<file path="src/rtl/rr_direct_cache_if.sv">
// Request/response and slowmem bus of rr_direct_cache.
// slave  : the cache side (takes requests and memory completions, drives grants, responses, memory commands).
// master : the requester and slowmem side.
interface rr_direct_cache_if #(
  parameter int ADDR_W = 16,
  parameter int DATA_W = 16,
  parameter int NPORTS = 2
) ();
  logic [NPORTS-1:0]        req_valid;
  logic [NPORTS-1:0]        req_rnotw;
  logic [NPORTS*ADDR_W-1:0] req_addr;
  logic [NPORTS*DATA_W-1:0] req_wdata;
  logic [NPORTS-1:0]        req_ready;
  logic [NPORTS-1:0]        rsp_valid;
  logic [DATA_W-1:0]        rsp_data;
  logic                     mem_strobe;
  logic                     mem_rnotw;
  logic [ADDR_W-1:0]        mem_addr;
  logic [DATA_W-1:0]        mem_wdata;
  logic                     mem_mfc;
  logic [DATA_W-1:0]        mem_rdata;

  modport slave (
    input  req_valid, req_rnotw, req_addr, req_wdata, mem_mfc, mem_rdata,
    output req_ready, rsp_valid, rsp_data, mem_strobe, mem_rnotw, mem_addr, mem_wdata
  );

  modport master (
    output req_valid, req_rnotw, req_addr, req_wdata, mem_mfc, mem_rdata,
    input  req_ready, rsp_valid, rsp_data, mem_strobe, mem_rnotw, mem_addr, mem_wdata
  );
endinterface

</file>
<file path="src/rtl/rr_direct_cache.sv">
// rr_direct_cache: direct-mapped, write-through, no-write-allocate cache, one word per line.
// NPORTS requesters share it through a round-robin arbiter. Only one request is in flight at a time,
// and misses and writes go to a single slowmem port.
// Optional feature: define CACHE_STATS_EN to add saturating read hit and read miss counters (hit_cnt, miss_cnt).
module rr_direct_cache #(
  parameter int ADDR_W = 16,
  parameter int DATA_W = 16,
  parameter int IDX_W  = 3,
  parameter int NPORTS = 2
) (
  input  logic                clk,
  input  logic                reset,
  rr_direct_cache_if.slave    bus
`ifdef CACHE_STATS_EN
  ,
  output logic [31:0]         hit_cnt,
  output logic [31:0]         miss_cnt
`endif
);

  localparam int LINES = 2 ** IDX_W;
  localparam int TAG_W = ADDR_W - IDX_W;
  localparam int PTR_W = (NPORTS > 1) ? $clog2(NPORTS) : 1;

  typedef enum logic [2:0] {IDLE, RD_ISSUE, RD_WAIT, WR_ISSUE, RESP} state_t;

  state_t             state, state_nx;
  logic [PTR_W-1:0]   ptr, ptr_next, gnt_idx, cand_p, lat_gnt;
  logic               gnt_found, accept;
  int                 cand;

  logic [ADDR_W-1:0]  p_addr  [NPORTS];
  logic [DATA_W-1:0]  p_wdata [NPORTS];
  logic [ADDR_W-1:0]  acc_addr;
  logic [DATA_W-1:0]  acc_wdata;
  logic               acc_rnotw, acc_hit;
  logic [IDX_W-1:0]   acc_idx;
  logic [TAG_W-1:0]   acc_tag;

  logic [ADDR_W-1:0]  lat_addr;
  logic [DATA_W-1:0]  lat_wdata;
  logic [IDX_W-1:0]   lat_idx;
  logic [TAG_W-1:0]   lat_tag;
  logic [DATA_W-1:0]  rsp_data_q;
  logic               fill, wr_hit;

  logic [LINES-1:0]   valid_q;
  logic [TAG_W-1:0]   tag_q  [LINES];
  logic [DATA_W-1:0]  data_q [LINES];

  // Unpack the flat per-port address and write-data buses.
  always_comb begin
    for (int i = 0; i < NPORTS; i++) begin
      p_addr[i]  = bus.req_addr[i*ADDR_W +: ADDR_W];
      p_wdata[i] = bus.req_wdata[i*DATA_W +: DATA_W];
    end
  end

  // Round-robin search: the first requesting port at or after ptr wins, wrapping around.
  always_comb begin
    gnt_found = 1'b0;
    gnt_idx   = '0;
    cand      = 0;
    cand_p    = '0;
    for (int k = 0; k < NPORTS; k++) begin
      cand   = (int'(ptr) + k) % NPORTS;
      cand_p = PTR_W'(cand);
      if (!gnt_found && bus.req_valid[cand_p]) begin
        gnt_found = 1'b1;
        gnt_idx   = cand_p;
      end
    end
  end

  assign ptr_next  = (gnt_idx == PTR_W'(NPORTS - 1)) ? '0 : gnt_idx + 1'b1;
  assign accept    = (state == IDLE) && gnt_found && !reset;

  assign acc_addr  = p_addr[gnt_idx];
  assign acc_wdata = p_wdata[gnt_idx];
  assign acc_rnotw = bus.req_rnotw[gnt_idx];
  assign acc_idx   = acc_addr[IDX_W-1:0];
  assign acc_tag   = acc_addr[ADDR_W-1:IDX_W];
  assign acc_hit   = valid_q[acc_idx] && (tag_q[acc_idx] == acc_tag);

  assign lat_idx   = lat_addr[IDX_W-1:0];
  assign lat_tag   = lat_addr[ADDR_W-1:IDX_W];
  // A completion counts only while a read miss is waiting; a stale mfc in any other state is ignored.
  assign fill      = (state == RD_WAIT) && bus.mem_mfc;
  assign wr_hit    = (state == WR_ISSUE) && valid_q[lat_idx] && (tag_q[lat_idx] == lat_tag);

  // FSM state register.
  always_ff @(posedge clk or posedge reset) begin
    if (reset) state <= IDLE;
    else       state <= state_nx;
  end

  // Next state and all bus outputs, decoded from the current state.
  always_comb begin
    state_nx       = state;
    bus.req_ready  = '0;
    bus.rsp_valid  = '0;
    bus.rsp_data   = '0;
    bus.mem_strobe = 1'b0;
    bus.mem_rnotw  = 1'b0;
    bus.mem_addr   = '0;
    bus.mem_wdata  = '0;
    case (state)
      IDLE: begin
        if (accept) begin
          bus.req_ready[gnt_idx] = 1'b1;
          if (!acc_rnotw)   state_nx = WR_ISSUE;
          else if (acc_hit) state_nx = RESP;
          else              state_nx = RD_ISSUE;
        end
      end
      RD_ISSUE: begin
        bus.mem_strobe = 1'b1;
        bus.mem_rnotw  = 1'b1;
        bus.mem_addr   = lat_addr;
        state_nx       = RD_WAIT;
      end
      RD_WAIT: begin
        if (bus.mem_mfc) state_nx = RESP;
      end
      WR_ISSUE: begin
        bus.mem_strobe = 1'b1;
        bus.mem_rnotw  = 1'b0;
        bus.mem_addr   = lat_addr;
        bus.mem_wdata  = lat_wdata;
        state_nx       = RESP;
      end
      RESP: begin
        bus.rsp_valid[lat_gnt] = 1'b1;
        bus.rsp_data           = rsp_data_q;
        state_nx               = IDLE;
      end
      default: state_nx = IDLE;
    endcase
  end

  // Arbiter pointer and the port that owns the in-flight request.
  always_ff @(posedge clk or posedge reset) begin
    if (reset) begin
      ptr     <= '0;
      lat_gnt <= '0;
    end else if (accept) begin
      ptr     <= ptr_next;
      lat_gnt <= gnt_idx;
    end
  end

  // Line valid bits. Reset invalidates every line, which also drops any in-flight fill.
  always_ff @(posedge clk or posedge reset) begin
    if (reset)     valid_q          <= '0;
    else if (fill) valid_q[lat_idx] <= 1'b1;
  end

  // Request latch, response data and tag/data arrays. These hold data only and need no reset.
  always_ff @(posedge clk) begin
    if (accept) begin
      lat_addr   <= acc_addr;
      lat_wdata  <= acc_wdata;
      rsp_data_q <= acc_rnotw ? data_q[acc_idx] : acc_wdata;
    end
    if (fill) begin
      data_q[lat_idx] <= bus.mem_rdata;
      tag_q[lat_idx]  <= lat_tag;
      rsp_data_q      <= bus.mem_rdata;
    end
    if (wr_hit) data_q[lat_idx] <= lat_wdata;
  end

`ifdef CACHE_STATS_EN
  function automatic logic [31:0] sat_inc(input logic [31:0] v);
    return (v == 32'hFFFF_FFFF) ? v : v + 32'd1;
  endfunction

  // Count accepted reads as hits or misses. Writes are not counted.
  always_ff @(posedge clk or posedge reset) begin
    if (reset) begin
      hit_cnt  <= '0;
      miss_cnt <= '0;
    end else if (accept && acc_rnotw) begin
      if (acc_hit) hit_cnt  <= sat_inc(hit_cnt);
      else         miss_cnt <= sat_inc(miss_cnt);
    end
  end
`endif

endmodule

</file>
<file path="src/flat_wrapper.sv">
// flat-port wrapper written by rule: the top's interface ports become plain ports
module rr_direct_cache_flat 
#(
  parameter int ADDR_W = 16,
  parameter int DATA_W = 16,
  parameter int IDX_W  = 3,
  parameter int NPORTS = 2
)
  (clk, reset, bus_req_valid, bus_req_rnotw, bus_req_addr, bus_req_wdata, bus_mem_mfc, bus_mem_rdata, bus_req_ready, bus_rsp_valid, bus_rsp_data, bus_mem_strobe, bus_mem_rnotw, bus_mem_addr, bus_mem_wdata);
  rr_direct_cache_if #(.ADDR_W(ADDR_W), .DATA_W(DATA_W), .NPORTS(NPORTS)) bus_i ();
  input  logic clk;
  input  logic reset;
  input wire logic [$bits(bus_i.req_valid)-1:0] bus_req_valid;
  input wire logic [$bits(bus_i.req_rnotw)-1:0] bus_req_rnotw;
  input wire logic [$bits(bus_i.req_addr)-1:0] bus_req_addr;
  input wire logic [$bits(bus_i.req_wdata)-1:0] bus_req_wdata;
  input wire logic [$bits(bus_i.mem_mfc)-1:0] bus_mem_mfc;
  input wire logic [$bits(bus_i.mem_rdata)-1:0] bus_mem_rdata;
  output wire logic [$bits(bus_i.req_ready)-1:0] bus_req_ready;
  output wire logic [$bits(bus_i.rsp_valid)-1:0] bus_rsp_valid;
  output wire logic [$bits(bus_i.rsp_data)-1:0] bus_rsp_data;
  output wire logic [$bits(bus_i.mem_strobe)-1:0] bus_mem_strobe;
  output wire logic [$bits(bus_i.mem_rnotw)-1:0] bus_mem_rnotw;
  output wire logic [$bits(bus_i.mem_addr)-1:0] bus_mem_addr;
  output wire logic [$bits(bus_i.mem_wdata)-1:0] bus_mem_wdata;
  assign bus_i.req_valid = bus_req_valid;
  assign bus_i.req_rnotw = bus_req_rnotw;
  assign bus_i.req_addr = bus_req_addr;
  assign bus_i.req_wdata = bus_req_wdata;
  assign bus_i.mem_mfc = bus_mem_mfc;
  assign bus_i.mem_rdata = bus_mem_rdata;
  assign bus_req_ready = bus_i.req_ready;
  assign bus_rsp_valid = bus_i.rsp_valid;
  assign bus_rsp_data = bus_i.rsp_data;
  assign bus_mem_strobe = bus_i.mem_strobe;
  assign bus_mem_rnotw = bus_i.mem_rnotw;
  assign bus_mem_addr = bus_i.mem_addr;
  assign bus_mem_wdata = bus_i.mem_wdata;
  rr_direct_cache #(.ADDR_W(ADDR_W), .DATA_W(DATA_W), .IDX_W(IDX_W), .NPORTS(NPORTS)) u_core (.clk(clk), .reset(reset), .bus(bus_i));
endmodule
</file>
<file path="config.mk">
export PLATFORM = ihp-sg13g2
export DESIGN_NAME = rr_direct_cache_flat
export DESIGN_NICKNAME = d
export VERILOG_FILES = /design/src/rtl/rr_direct_cache_if.sv /design/src/rtl/rr_direct_cache.sv /design/src/flat_wrapper.sv
export SDC_FILE = /design/constraint.sdc
export NUM_CORES = 1
export LEC_CHECK = 0
export BUFFER_PORTS_ARGS = -buffer_cell sg13g2_buf_2
export CAP_MARGIN = 20
export CORE_UTILIZATION = 65
export CTS_CLUSTER_SIZE = 8
export DETAILED_ROUTE_END_ITERATION = 16
export GPL_ROUTABILITY_DRIVEN = 0
export PLACE_DENSITY_LB_ADDON = 0.12
export SYNTH_ARGS = -nofsm -noshare
export SYNTH_HDL_FRONTEND = slang
export SYNTH_SLANG_ARGS = --single-unit
</file>
<file path="constraint.sdc">
create_clock -name clk -period 4 [get_ports clk]
set_input_delay 0.6 -clock clk [delete_from_list [all_inputs] [get_ports clk]]
set_output_delay 0.6 -clock clk [all_outputs]
set_load 0.05 [all_outputs]
</file>
# Yosys cells after proc, flatten, opt, wreduce, memory -nomap -nowiden
# Memories as Yosys holds them, arrays and structs flattened. A register that Yosys moved wholly into a read port is not among the register bits.
# Index checks and enable logic that the tools add are counted.
[classes]
eq_ne = 8
muxes = 49
n_bitwise = 3
n_addsub = 2
order_cmp = 10
reduce_logical = 16
[op_table]
columns = ["operator", "n"]
rows = [
  ["$mux W16", 13],
  ["$eq A13 B13 Y1", 2],
  ["$mux W1", 22],
  ["$mux W3", 5],
  ["$pmux W3 S4", 1],
  ["$logic_and A1 B1 Y1", 10],
  ["$lt A1 B2 Y1 const B", 4],
  ["$lt A3 B4 Y1 const B", 2],
  ["$or A8 B8 Y8", 1],
  ["$bmux W1 S3", 2],
  ["$eq A3 B2 Y1 const B", 2],
  ["$mux W2", 3],
  ["$demux W1 S3", 1],
  ["$eq A3 B1 Y1 const B", 1],
  ["$eq A3 B3 Y1 const B", 1],
  ["$ge A3 B1 Y1 const B", 1],
  ["$logic_not A3 Y1", 1],
  ["$add A1 B1 Y1 const B", 2],
  ["$demux W1 S1", 2],
  ["$ge A1 B1 Y1 const B", 2],
  ["$ge A2 B2 Y1 const B", 1],
  ["$logic_not A1 Y1", 2],
  ["$ne A2 B1 Y1 const B", 1],
  ["$ne A2 B2 Y1 const B", 1],
  ["5 further kinds", 5],
]
[word_totals]
ff_bits = 61
input_bits = 87
n_memories = 2
mem_bits_rw = 232
out_inout_bits = 54
[memory_table]
columns = ["name", "depth", "width", "read_ports", "rd_clocked_by_memory_dff", "write_ports", "line_no", "rtl"]
rows = [
  ["u_core.data_q", 8, 16, 1, 0, 1, "rr_direct_cache.sv:49", "logic [DATA_W-1:0] data_q [LINES];"],
  ["u_core.tag_q", 8, 13, 2, 1, 1, "rr_direct_cache.sv:48", "logic [TAG_W-1:0] tag_q [LINES];"],
]

# Depth between registers and ports, before layout
# Gate-level depths: netlist (run 1).
[depth]
depth_word = 17
mapped_depth = 14
mapped_depth_nobuf = 8

# Worst setup path before layout (run 1)
# Ideal clock, no wire load.
[synth_path]
path_type = "input -> output"
start = "input port reset"
end = "output port bus_req_ready[0]"
arrival_time_ns = 1.640
path_stages = 7
path_slack_ns = 1.760
n_path_buf = 2
path_cell_list = "inv_1 o21ai_1 nor2b_1 nand2_1 buf_1 buf_1 nor2_1"
[synth_via]
elab_chain_len = 4
[synth_rtl]
columns = ["element", "line_no", "rtl"]
rows = [
  ["start, declared", "flat_wrapper.sv:12", "input logic reset;"],
  ["$logic_not A1 Y1", "rr_direct_cache.sv:76", "assign accept = (state == IDLE) && gnt_found && !reset;"],
  ["$logic_and A1 B1 Y1", "rr_direct_cache.sv:76", ""],
  ["$mux W2", "rr_direct_cache.sv:109", "if (accept) begin"],
  ["$mux W2", "rr_direct_cache.sv:107", "case (state)"],
  ["end, declared", "flat_wrapper.sv:19", "output wire logic [$bits(bus_i.req_ready)-1:0] bus_req_ready;"],
]
# Every way passes these cells.

==> results of run 1 <==
[cells in the final DEF, fill, tap and decap left out, types with 26 or more instances in the layout]
master and instances:
a221oi_1 44, a22oi_1 188, and2_1 66, buf_1 173
buf_16 40, buf_2 141, dfrbpq_1 296, inv_1 152
mux2_1 216, mux4_1 80, nand2_1 130, nand2b_1 85
nor2_1 53, o21ai_1 26, tiehi 283
[worst max-delay path: stages, from the launching register on]
cell and delay (ps):
dfrbpq_1 390, buf_1 360, mux4_1 320, mux2_1 130
xor2_1 180, nor4_2 140, nand4_1 590, nand2b_2 320
nand2_2 240, buf_1 230, a22oi_1 140
[area by class of cell]
class,count,area (um2)
tie,283,2050
clock buffer,49,2030
inverter,154,842
sequential,296,14500
timing repair buffer,314,2530
multi-input combinational,999,13800
fill,1938,11500
[flip-flops by register name, summed over array words and instances, names as in the netlist, named ones only]
signal,cells
u_core.valid_q,8
u_core.lat_gnt,1
u_core.tag_q,104
u_core.ptr,1
u_core.lat_addr,16
u_core.state,3
u_core.rsp_data_q,16
u_core.lat_wdata,16
u_core.data_q,128
[how the worst min path moves through the flow]
stage / to / cells after the start
6_report: u_core.data_q[0][11] / 2
3_3_place_gp: u_core.data_q[5][4] / 2
2_1_floorplan: u_core.data_q[5][0] / 2
3_5_place_dp: u_core.data_q[2][7] / 2
5_1_grt: u_core.data_q[6][7] / 2
4_1_cts: u_core.data_q[2][7] / 2
[metal layers]
metal	global-route usage [%]	up-vias
Metal3	24.1	485
Metal1	-	6692
Metal2	33.4	6517
Metal5	0	-
Metal4	0.512	6
[power groups by stage]
stage	Combinational [uW]	Sequential, uW	Clock, uW
2_1_floorplan	2880	6070	0
3_3_place_gp	3360	6390	0
3_5_place_dp	3460	6430	0
4_1_cts	3490	6400	2490
5_1_grt	3800	6530	2590
6_report	3550	6430	2500
[per-stage QoR]
step / total power (uW) / hold WS [ps]
after floorplan: 8950 / 263
after global placement: 9750 / 271
after detailed placement: 9890 / 278
after CTS: 12400 / 286
after global routing: 12900 / 296
final: 12500 / 284
[kinds of logic after synthesis]
logic type | synth area share (%)
flops | 46.1
buf+inv | 9.90
xor+xnor | 1.15
mux | 22.1
simple gates | 10.7
other cells | 0.0231
compound gates | 9.99
==> impl_metrics.py, run 1 <==
metrics = {
    "power": {
        "pwr-share-comb_pct": 28.5,
        "p_sw_share_pct": 27.5,
        "switchingPower_uw": 3430,
        "pwr-share-seq_pct": 51.5,
        "p_clk_share_pct": 20.0,
        "p_per_area_nw_per_um2": 348,
        "vdd_drop_max_v": 0.00627,
        "power_leakage_uw": 0.963,
        "p_int_uw": 9040,
    },
    "synthesis": {
        "netlist.area_leader.share_pct": 46.1,
        "synthTopCellsByArea": "dfrbpq_1, mux2_1, mux4_1",
        "syn_area_um2": 31500,
        "synth_most_common_cell": "dfrbpq_1",
        "synth_top_area_cell": "dfrbpq_1",
        "ys_types": 37,
        "ys.flop_type": "dfrbpq_1",
        "synth_warnings": 1,
        "ys_ff_latch": 296,
        "syn_inst": 1635,
        "syn_area_per_cell_um2": 19.2,
        "yosysSeqAreaShare_pct": 46.1,
        "synth_common_cells": "dfrbpq_1, mux2_1, a22oi_1",
    },
    "cts": {
        "clk-insertion-delay-late_ps": 310,
        "h-tree-depth": 3,
        "numCtsBuffers": 46,
        "clkTransAtPathRegs_ps": 30,
        "ctsRootBufferMaster": "buf_8",
        "hold_buffers": 0,
        "tritoncts": "built",
        "postCtsSetupBuffers": 0,
        "post_cts_resized": 0,
        "cts.path.max_buffers": 3,
        "clkSinkCount": 296,
    },
    "final_layout": {
        "post_layout_nonfiller_instances": 2095,
        "drive_above_1_share_pct": 9.88,
        "area_growth_pct": 13.8,
        "diodes": 0,
        "nets": 2181,
        "final_util_pct": 75.8,
        "final_area_um2": 35800,
    },
    "route": {
        "top_layer": "Metal5",
        "dr_wl_metal3_um": 34000,
        "totalWireLength_um": 71900,
        "drc": 0,
        "wl_metal4_um": 3220,
        "vias": 13700,
        "vias_per_cell": 6.54,
        "routedWlPerCell_um": 34.3,
        "wl_metal2_um": 34600,
        "first_iter_violations": 1097,
        "first_pass_iters": 5,
        "antenna_left": 0,
    },
    "critical_path": {
        "cp-endpoint": "u_core.data_q[5][3]",
        "critical_path_class": "flop to flop",
        "arrival_ps": 3350,
        "ff2ff_path_depth": 10,
        "crit_path_end_kind": "flop",
        "worstPathRequired_ps": 4160,
        "critPathMaxFanout": 8,
        "r2r_slack_ps": 810,
        "start_kind": "flop",
        "timing.rr.end": "u_core.data_q[5][3]",
    },
    "timing": {
        "max_slew_margin_pct": 72.3,
        "rsz0062_at_grt": "no",
        "period_needed_ps": 3190,
        "clock_skew_ps": 13.5,
        "final-setup-viol-count": 0,
        "final_max_slew_viol_count": 0,
        "tightest_slew_ps": 693,
        "setup_ws_ps": 810,
        "period_share_pct": 79.8,
        "tns_ps": 0,
        "drv_fanout": 0,
        "fmax_mhz": 313,
        "hold_viol_final": 0,
    },
    "place": {
        "place_ws_ps": 865,
        "placedCellCount": 2046,
        "dpl.hpwl_um": 54100,
        "post_dp_cell_area_um2": 33800,
        "io_buffers": 140,
    },
    "floorplanning": {
        "coreArea_um2": 47300,
        "row_count": 57,
        "die_area_um2": 65000,
        "die_h_um": 255,
        "tap_cells": 0,
        "io_pins": 141,
        "start_util_pct": 66.6,
        "dieWidth_um": 255,
    },
    "grt": {
        "grt_max_degree": 9,
        "globalRouteTotalUtil_pct": 14.3,
        "grt_overflow": 0,
        "grt_pass1_wl_um": 107000,
        "antenna_found_initial": 0,
        "grt_pass1_vias": 13900,
    },
    "outcome": {
        "status": "finished clean",
    },
    "flow_run": {
        "cap_violations": 0,
    },
    "worst_hold_path": {
        "hold_class": "flop to flop",
        "hold_start": "u_core.data_q[0][11]",
    },
}
No activity file was read; power rests on OpenSTA's default activity.
==> run 2, diff against run 1 <==
--- a/config.mk
+++ b/config.mk
@@ -5,9 +5,10 @@
 export SDC_FILE = /design/constraint.sdc
 export NUM_CORES = 1
 export LEC_CHECK = 0
+export ABC_AREA = 1
 export BUFFER_PORTS_ARGS = -buffer_cell sg13g2_buf_2
 export CAP_MARGIN = 20
-export CORE_UTILIZATION = 65
+export CORE_UTILIZATION = 55
 export CTS_CLUSTER_SIZE = 8
 export DETAILED_ROUTE_END_ITERATION = 16
 export GPL_ROUTABILITY_DRIVEN = 0
==> constraint.sdc (replaced) <==
create_clock -name clk -period 2.65 [get_ports clk]
set_input_delay 0.3975 -clock clk [delete_from_list [all_inputs] [get_ports clk]]
set_output_delay 0.3975 -clock clk [all_outputs]
set_load 0.05 [all_outputs]
==> impl_metrics.py, run 2 <==
metrics = {
    "outcome": {
        "status": "finished clean",
    },
    "route": {
        "first_iter_violations": 935,
        "vias": 15800,
        "antenna_left": 0,
        "vias_per_cell": 5.73,
        "first_pass_iters": 5,
        "totalWireLength_um": 73500,
        "drc": 0,
        "routedWlPerCell_um": 26.6,
    },
    "synthesis": {
        "synth_top_area_cell": "dfrbpq_1",
        "ys_types": 31,
        "yosysSeqAreaShare_pct": 44.5,
        "ys_ff_latch": 296,
        "ys.flop_type": "dfrbpq_1",
        "synth_warnings": 1,
        "synth_common_cells": "nand2_1, dfrbpq_1, o21ai_1",
        "syn_area_um2": 32600,
        "netlist.area_leader.share_pct": 44.5,
        "syn_area_per_cell_um2": 14.6,
        "synth_most_common_cell": "nand2_1",
        "synthTopCellsByArea": "dfrbpq_1, nand2_1, o21ai_1",
        "syn_inst": 2231,
    },
    "place": {
        "place_ws_ps": 131,
        "dpl.hpwl_um": 58800,
        "io_buffers": 140,
    },
    "timing": {
        "max_slew_margin_pct": 76.7,
        "rsz0062_at_grt": "no",
        "drv_fanout": 0,
        "tns_ps": 0,
        "period_share_pct": 95.2,
        "final_max_slew_viol_count": 0,
        "final-setup-viol-count": 0,
        "period_needed_ps": 2520,
        "setup_ws_ps": 126,
        "clock_skew_ps": 14.5,
        "hold_viol_final": 0,
        "tightest_slew_ps": 584,
        "fmax_mhz": 396,
    },
    "cts": {
        "clkTransAtPathRegs_ps": 30,
        "numCtsBuffers": 46,
        "clk-insertion-delay-late_ps": 310,
        "tritoncts": "built",
        "postCtsSetupBuffers": 0,
        "ctsRootBufferMaster": "buf_8",
        "cts.path.max_buffers": 3,
        "hold_buffers": 0,
        "h-tree-depth": 3,
        "clkSinkCount": 296,
    },
    "critical_path": {
        "critPathMaxFanout": 8,
        "start_kind": "flop",
        "crit_path_top_delay_cell": "dfrbpq_1",
        "path_buf_inv": 6,
        "crit_family": "simple AND/OR/NAND/NOR gates",
        "max_stage_delay_ps": 310,
        "path_cells": "inv_8, buf_1, buf_1, a21oi_1, o21ai_1, nand3_1, nand2_1, inv_1, nor2_1, nor3_2, nand3b_1, nor2_1, nand2_2, buf_1, a21oi_1, buf_1, nand2_1, nand2_1",
        "arrival_ps": 2710,
        "worstPathRequired_ps": 2840,
        "critPathMostFrequentCell": "buf_1",
        "critical_path_class": "flop to flop",
        "crit_path_end_kind": "flop",
    },
    "final_layout": {
        "fillers": 3159,
        "reg_top3": "u_core.data_q: 128 flops, u_core.tag_q: 104 flops",
        "final_cell_mix": "nand2_1, dfrbpq_1, tiehi",
        "nets": 2850,
        "drive_above_1_share_pct": 15.7,
        "layout_commonest_cell": "nand2_1",
        "area_growth_pct": 13.3,
        "top_register": "u_core.data_q",
        "diodes": 0,
        "largest_register_ffs": 128,
    },
    "floorplanning": {
        "io_pins": 141,
        "dieWidth_um": 278,
        "die_area_um2": 77500,
        "start_util_pct": 55.4,
        "die_h_um": 278,
        "tap_cells": 0,
        "row_count": 64,
        "coreArea_um2": 58800,
    },
    "grt": {
        "globalRouteTotalUtil_pct": 12.2,
        "grt_max_degree": 9,
        "grt_pass1_vias": 15900,
        "grt_overflow": 0,
        "antenna_found_initial": 0,
        "grt_pass1_wl_um": 110000,
    },
    "power": {
        "p_per_area_nw_per_um2": 509,
        "power_leakage_uw": 1.56,
        "p_clk_share_pct": 20.1,
        "pwr-share-seq_pct": 49.9,
        "vdd_drop_max_v": 0.0201,
        "p_int_uw": 13100,
        "pwr-share-comb_pct": 30.0,
        "switchingPower_uw": 5690,
        "p_sw_share_pct": 30.3,
    },
    "flow_run": {
        "cap_violations": 0,
    },
    "worst_hold_path": {
        "hold_class": "flop to flop",
    },
}
run 2: cell types whose count changed after synthesis, moves of 62 or more:
cell | before | now
mux4_1 | 80 | 0
and2_1 | 66 | 4
a22oi_1 | 188 | 32
nand3_1 | 3 | 152
nand2_2 | 9 | 176
a21oi_1 | 21 | 129
nand2_1 | 130 | 538
mux2_1 | 216 | 37
o21ai_1 | 26 | 259
run 2: tightest hold or removal path, delay by kind of cell (launching register included):
family	cells	cell delay, ps
DFF	1	180
and+or+nand+nor	1	40
AOI/OAI and AO/OA	1	40
run 2: final timing paths:
kind / startpoint / endpoint / slack [ps] / depth (start not counted)
setup / recovery: flop / u_core.data_q[2][2] / 130 / 18
hold / removal: u_core.tag_q[3][1] / u_core.tag_q[3][1] / 290 / 2
setup reg to reg: flop / u_core.data_q[2][2] / 130 / 18
hold reg to reg: u_core.tag_q[3][1] / u_core.tag_q[3][1] / 290 / 2
max in group asynchronous: reset / u_core.valid_q[3] / 1900 / 3
min in group asynchronous: reset / u_core.lat_gnt / 440 / 2
run 2: what timing repair did:
action                                 CTS  global route
endpoints found under the hold margin    0             0
setup endpoints to repair                0            85
resized for setup                        0             5
run 2: through the flow:
| stage | utilization [%] | total power, uW | hold WS (ps) | std cells | instance area, um2 |
|---|---|---|---|---|---|
| final | 62.8 | 18800 | 289 | 2764 | 36900 |
| after global routing | 62.8 | 19600 | 296 | 2764 | 36900 |
| after CTS | 62.8 | 18700 | 290 | 2764 | 36900 |
| after detailed placement | 59.3 | 14900 | 282 | 2715 | 34900 |
| after global placement | 59.3 | 14700 | 278 | 2715 | 34900 |
| after floorplan | - | 13600 | 268 | 2513 | 34600 |
run 2: kinds of logic (layout without fill, tap and decap cells):
| logic type | count (synthesis) | count (layout) | synth area share, % |
|---|---|---|---|
| and+or+nand+nor | 1088 | 1088 | 28.0 |
| other | 1 | 283 | 0.0223 |
| AOI/OAI and AO/OA | 433 | 433 | 12.4 |
| xor gates and xnor gates | 9 | 9 | 0.401 |
| DFF | 296 | 296 | 44.5 |
| muxes | 37 | 37 | 2.06 |
| buffers and inverters | 367 | 618 | 12.6 |
run 2: power groups by stage:
stage                     Combinational (uW)  Clock [uW]  Sequential, uW
after global placement                  5370           0            9350
final                                   5630        3780            9360
after floorplan                         4530           0            9040
after CTS                               5550        3790            9350
after detailed placement                5520           0            9390
after global routing                    6200        3940            9500
run 2: metal layers:
metal	vias up	GRT usage, %	wire [um]
Metal3	457	22.8	37800
Metal1	8145	-	-
Metal2	7228	26.3	33100
Metal4	12	0.00557	2530
Metal5	-	0	109
run 2: final cells by class:
class	instances	area (um2)	share of cell area, %
inverters	179	1060	2.87
flip-flops and latches	296	14500	39.3
multi-input cells	1567	14000	37.9
tie cells	283	2050	5.57
clock buffers	49	2030	5.49
repair buffers	390	3290	8.92
==> run 3, diff against run 2 <==
--- a/config.mk
+++ b/config.mk
@@ -8,7 +8,8 @@
 export ABC_AREA = 1
 export BUFFER_PORTS_ARGS = -buffer_cell sg13g2_buf_2
 export CAP_MARGIN = 20
-export CORE_UTILIZATION = 55
+export CORE_UTILIZATION = 56
+export CTS_BUF_LIST = sg13g2_buf_4 sg13g2_buf_8
 export CTS_CLUSTER_SIZE = 8
 export DETAILED_ROUTE_END_ITERATION = 16
 export GPL_ROUTABILITY_DRIVEN = 0
==> impl_metrics.py, run 3 (synthesis gave the netlist of run 2 again) <==
metrics = {
    "outcome": {
        "status": "finished clean",
    },
    "cts": {
        "post_cts_resized": 0,
        "hold_buffers": 0,
        "clkTransAtPathRegs_ps": 30,
        "clk-insertion-delay-late_ps": 290,
        "ctsRootBufferMaster": "buf_8",
        "cts.path.max_buffers": 3,
        "h-tree-depth": 3,
        "tritoncts": "built",
        "postCtsSetupBuffers": 0,
        "clkSinkCount": 296,
        "numCtsBuffers": 46,
    },
    "timing": {
        "hold_viol_final": 0,
        "drv_fanout": 0,
        "fmax_mhz": 408,
        "period_needed_ps": 2450,
        "period_share_pct": 92.6,
        "tightest_slew_ps": 460,
        "clock_skew_ps": 13.2,
        "final_max_slew_viol_count": 0,
        "setup_ws_ps": 196,
        "rsz0062_at_grt": "no",
        "tns_ps": 0,
        "final-setup-viol-count": 0,
        "max_slew_margin_pct": 81.6,
    },
    "route": {
        "wl_metal2_um": 32300,
        "antenna_left": 0,
        "dr_wl_metal3_um": 38900,
        "vias_per_cell": 5.67,
        "first_iter_violations": 944,
        "vias": 15700,
        "first_pass_iters": 4,
        "routedWlPerCell_um": 26.8,
        "drc": 0,
        "wl_metal4_um": 2680,
        "totalWireLength_um": 73900,
    },
    "power": {
        "p_total_uw": 17500,
        "p_per_area_nw_per_um2": 488,
        "vdd_drop_max_v": 0.0151,
        "power_leakage_uw": 1.51,
    },
    "floorplanning": {
        "dieWidth_um": 276,
        "coreArea_um2": 57300,
        "die_h_um": 276,
        "die_area_um2": 76300,
        "row_count": 63,
        "start_util_pct": 56.9,
        "io_pins": 141,
        "tap_cells": 0,
    },
    "critical_path": {
        "arrival_ps": 2620,
        "timing.rr.end": "u_core.data_q[0][5]",
        "crit_family": "simple AND/OR/NAND/NOR gates",
        "worstPathRequired_ps": 2820,
        "path_cells": "inv_8, buf_1, a21oi_1, o21ai_1, nand3_1, nand2_1, a22oi_1, nand3b_1, nor2_1, nand2_2, buf_4, buf_2, nand2_1, nand2_1, nand2_1, nand2_1",
        "critPathMostFrequentCell": "nand2_1",
        "path_buf_inv": 4,
        "critical_path_class": "flop to flop",
        "start_kind": "flop",
        "ff2ff_path_depth": 16,
        "max_stage_delay_ps": 290,
        "r2r_slack_ps": 200,
        "crit_path_top_delay_cell": "dfrbpq_1",
        "crit_path_end_kind": "flop",
        "critPathMaxFanout": 8,
    },
    "place": {
        "post_dp_cell_area_um2": 34800,
        "io_buffers": 140,
        "place_ws_ps": 143,
        "dpl.hpwl_um": 59500,
    },
    "worst_hold_path": {
        "hold_class": "flop to flop",
        "hold_start": "u_core.tag_q[1][0]",
        "min_path_cells": 2,
        "holdPathEnd": "u_core.tag_q[1][0]",
    },
    "final_layout": {
        "diodes": 0,
        "nets": 2847,
        "final_area_um2": 36000,
        "largest_register_ffs": 128,
        "top_register": "u_core.data_q",
        "drive_above_1_share_pct": 15.9,
        "final_util_pct": 62.8,
        "final_cell_mix": "nand2_1, dfrbpq_1, tiehi",
        "multiInputGateArea_um2": 14000,
        "reg_top3": "u_core.data_q: 128 flops, u_core.tag_q: 104 flops",
        "fillers": 3109,
        "layout_commonest_cell": "nand2_1",
        "seq_area_um2": 14500,
        "area_growth_pct": 10.5,
    },
    "grt": {
        "grt_max_degree": 9,
        "grt_pass1_wl_um": 112000,
        "grt_overflow": 0,
        "grt_pass1_vias": 15900,
        "antenna_found_initial": 0,
        "globalRouteTotalUtil_pct": 12.5,
    },
    "flow_run": {
        "cap_violations": 0,
    },
}
[run 3: area by class of cell]
class	instances	area share, %
Clock buffer	49	3.21
Sequential cell	296	40.3
Multi-Input combinational cell	1567	38.8
Timing Repair Buffer	387	9.05
Tie cell	283	5.71
Inverter	179	2.94
[run 3: worst reg2reg max path, stage delays in order, from the launching register on]
cell and delay [ps]:
dfrbpq_1 290, inv_8 50, buf_1 200, a21oi_1 120, o21ai_1 110, nand3_1 60
nand2_1 140, a22oi_1 120, nand3b_1 150, nor2_1 200, nand2_2 200, buf_4 150
buf_2 110, nand2_1 50, nand2_1 230, nand2_1 100, nand2_1 70
[run 3: how the worst max path moves through the flow]
stage,from,to,slack [ps],cells after the start
floorplan,bus_req_valid[1],bus_req_ready[1],830,7
global placement,bus_req_valid[0],u_core.state[2],190,18
detailed placement,bus_req_valid[0],u_core.state[2],140,18
CTS,flop,u_core.data_q[0][5],150,17
global route,flop,u_core.data_q[6][7],20,17
finish,flop,u_core.data_q[0][5],200,16
[run 3: report_power, final]
group          switching [uW]  internal, uW  total (uW)
Sequential                818          8520        9340
Combinational            3550          2120        5670
Clock                    1170          1360        2530
Total                    5530         12000       17500
[run 3: per-stage QoR]
step                hold WS, ps  instances
global placement            278       2712
floorplan                   268       2513
detailed placement          282       2712
global route                301       2761
CTS                         293       2761
finish                      289       2761
[run 3: metal layers]
layer / track usage, % / part of all wire, % / up-vias
Metal2: 26.1 / 44 / 7098
Metal4: 0.153 / 3.6 / 14
Metal5: 0 / 0.14 / -
Metal3: 23.9 / 53 / 420
Metal1: - / - / 8129
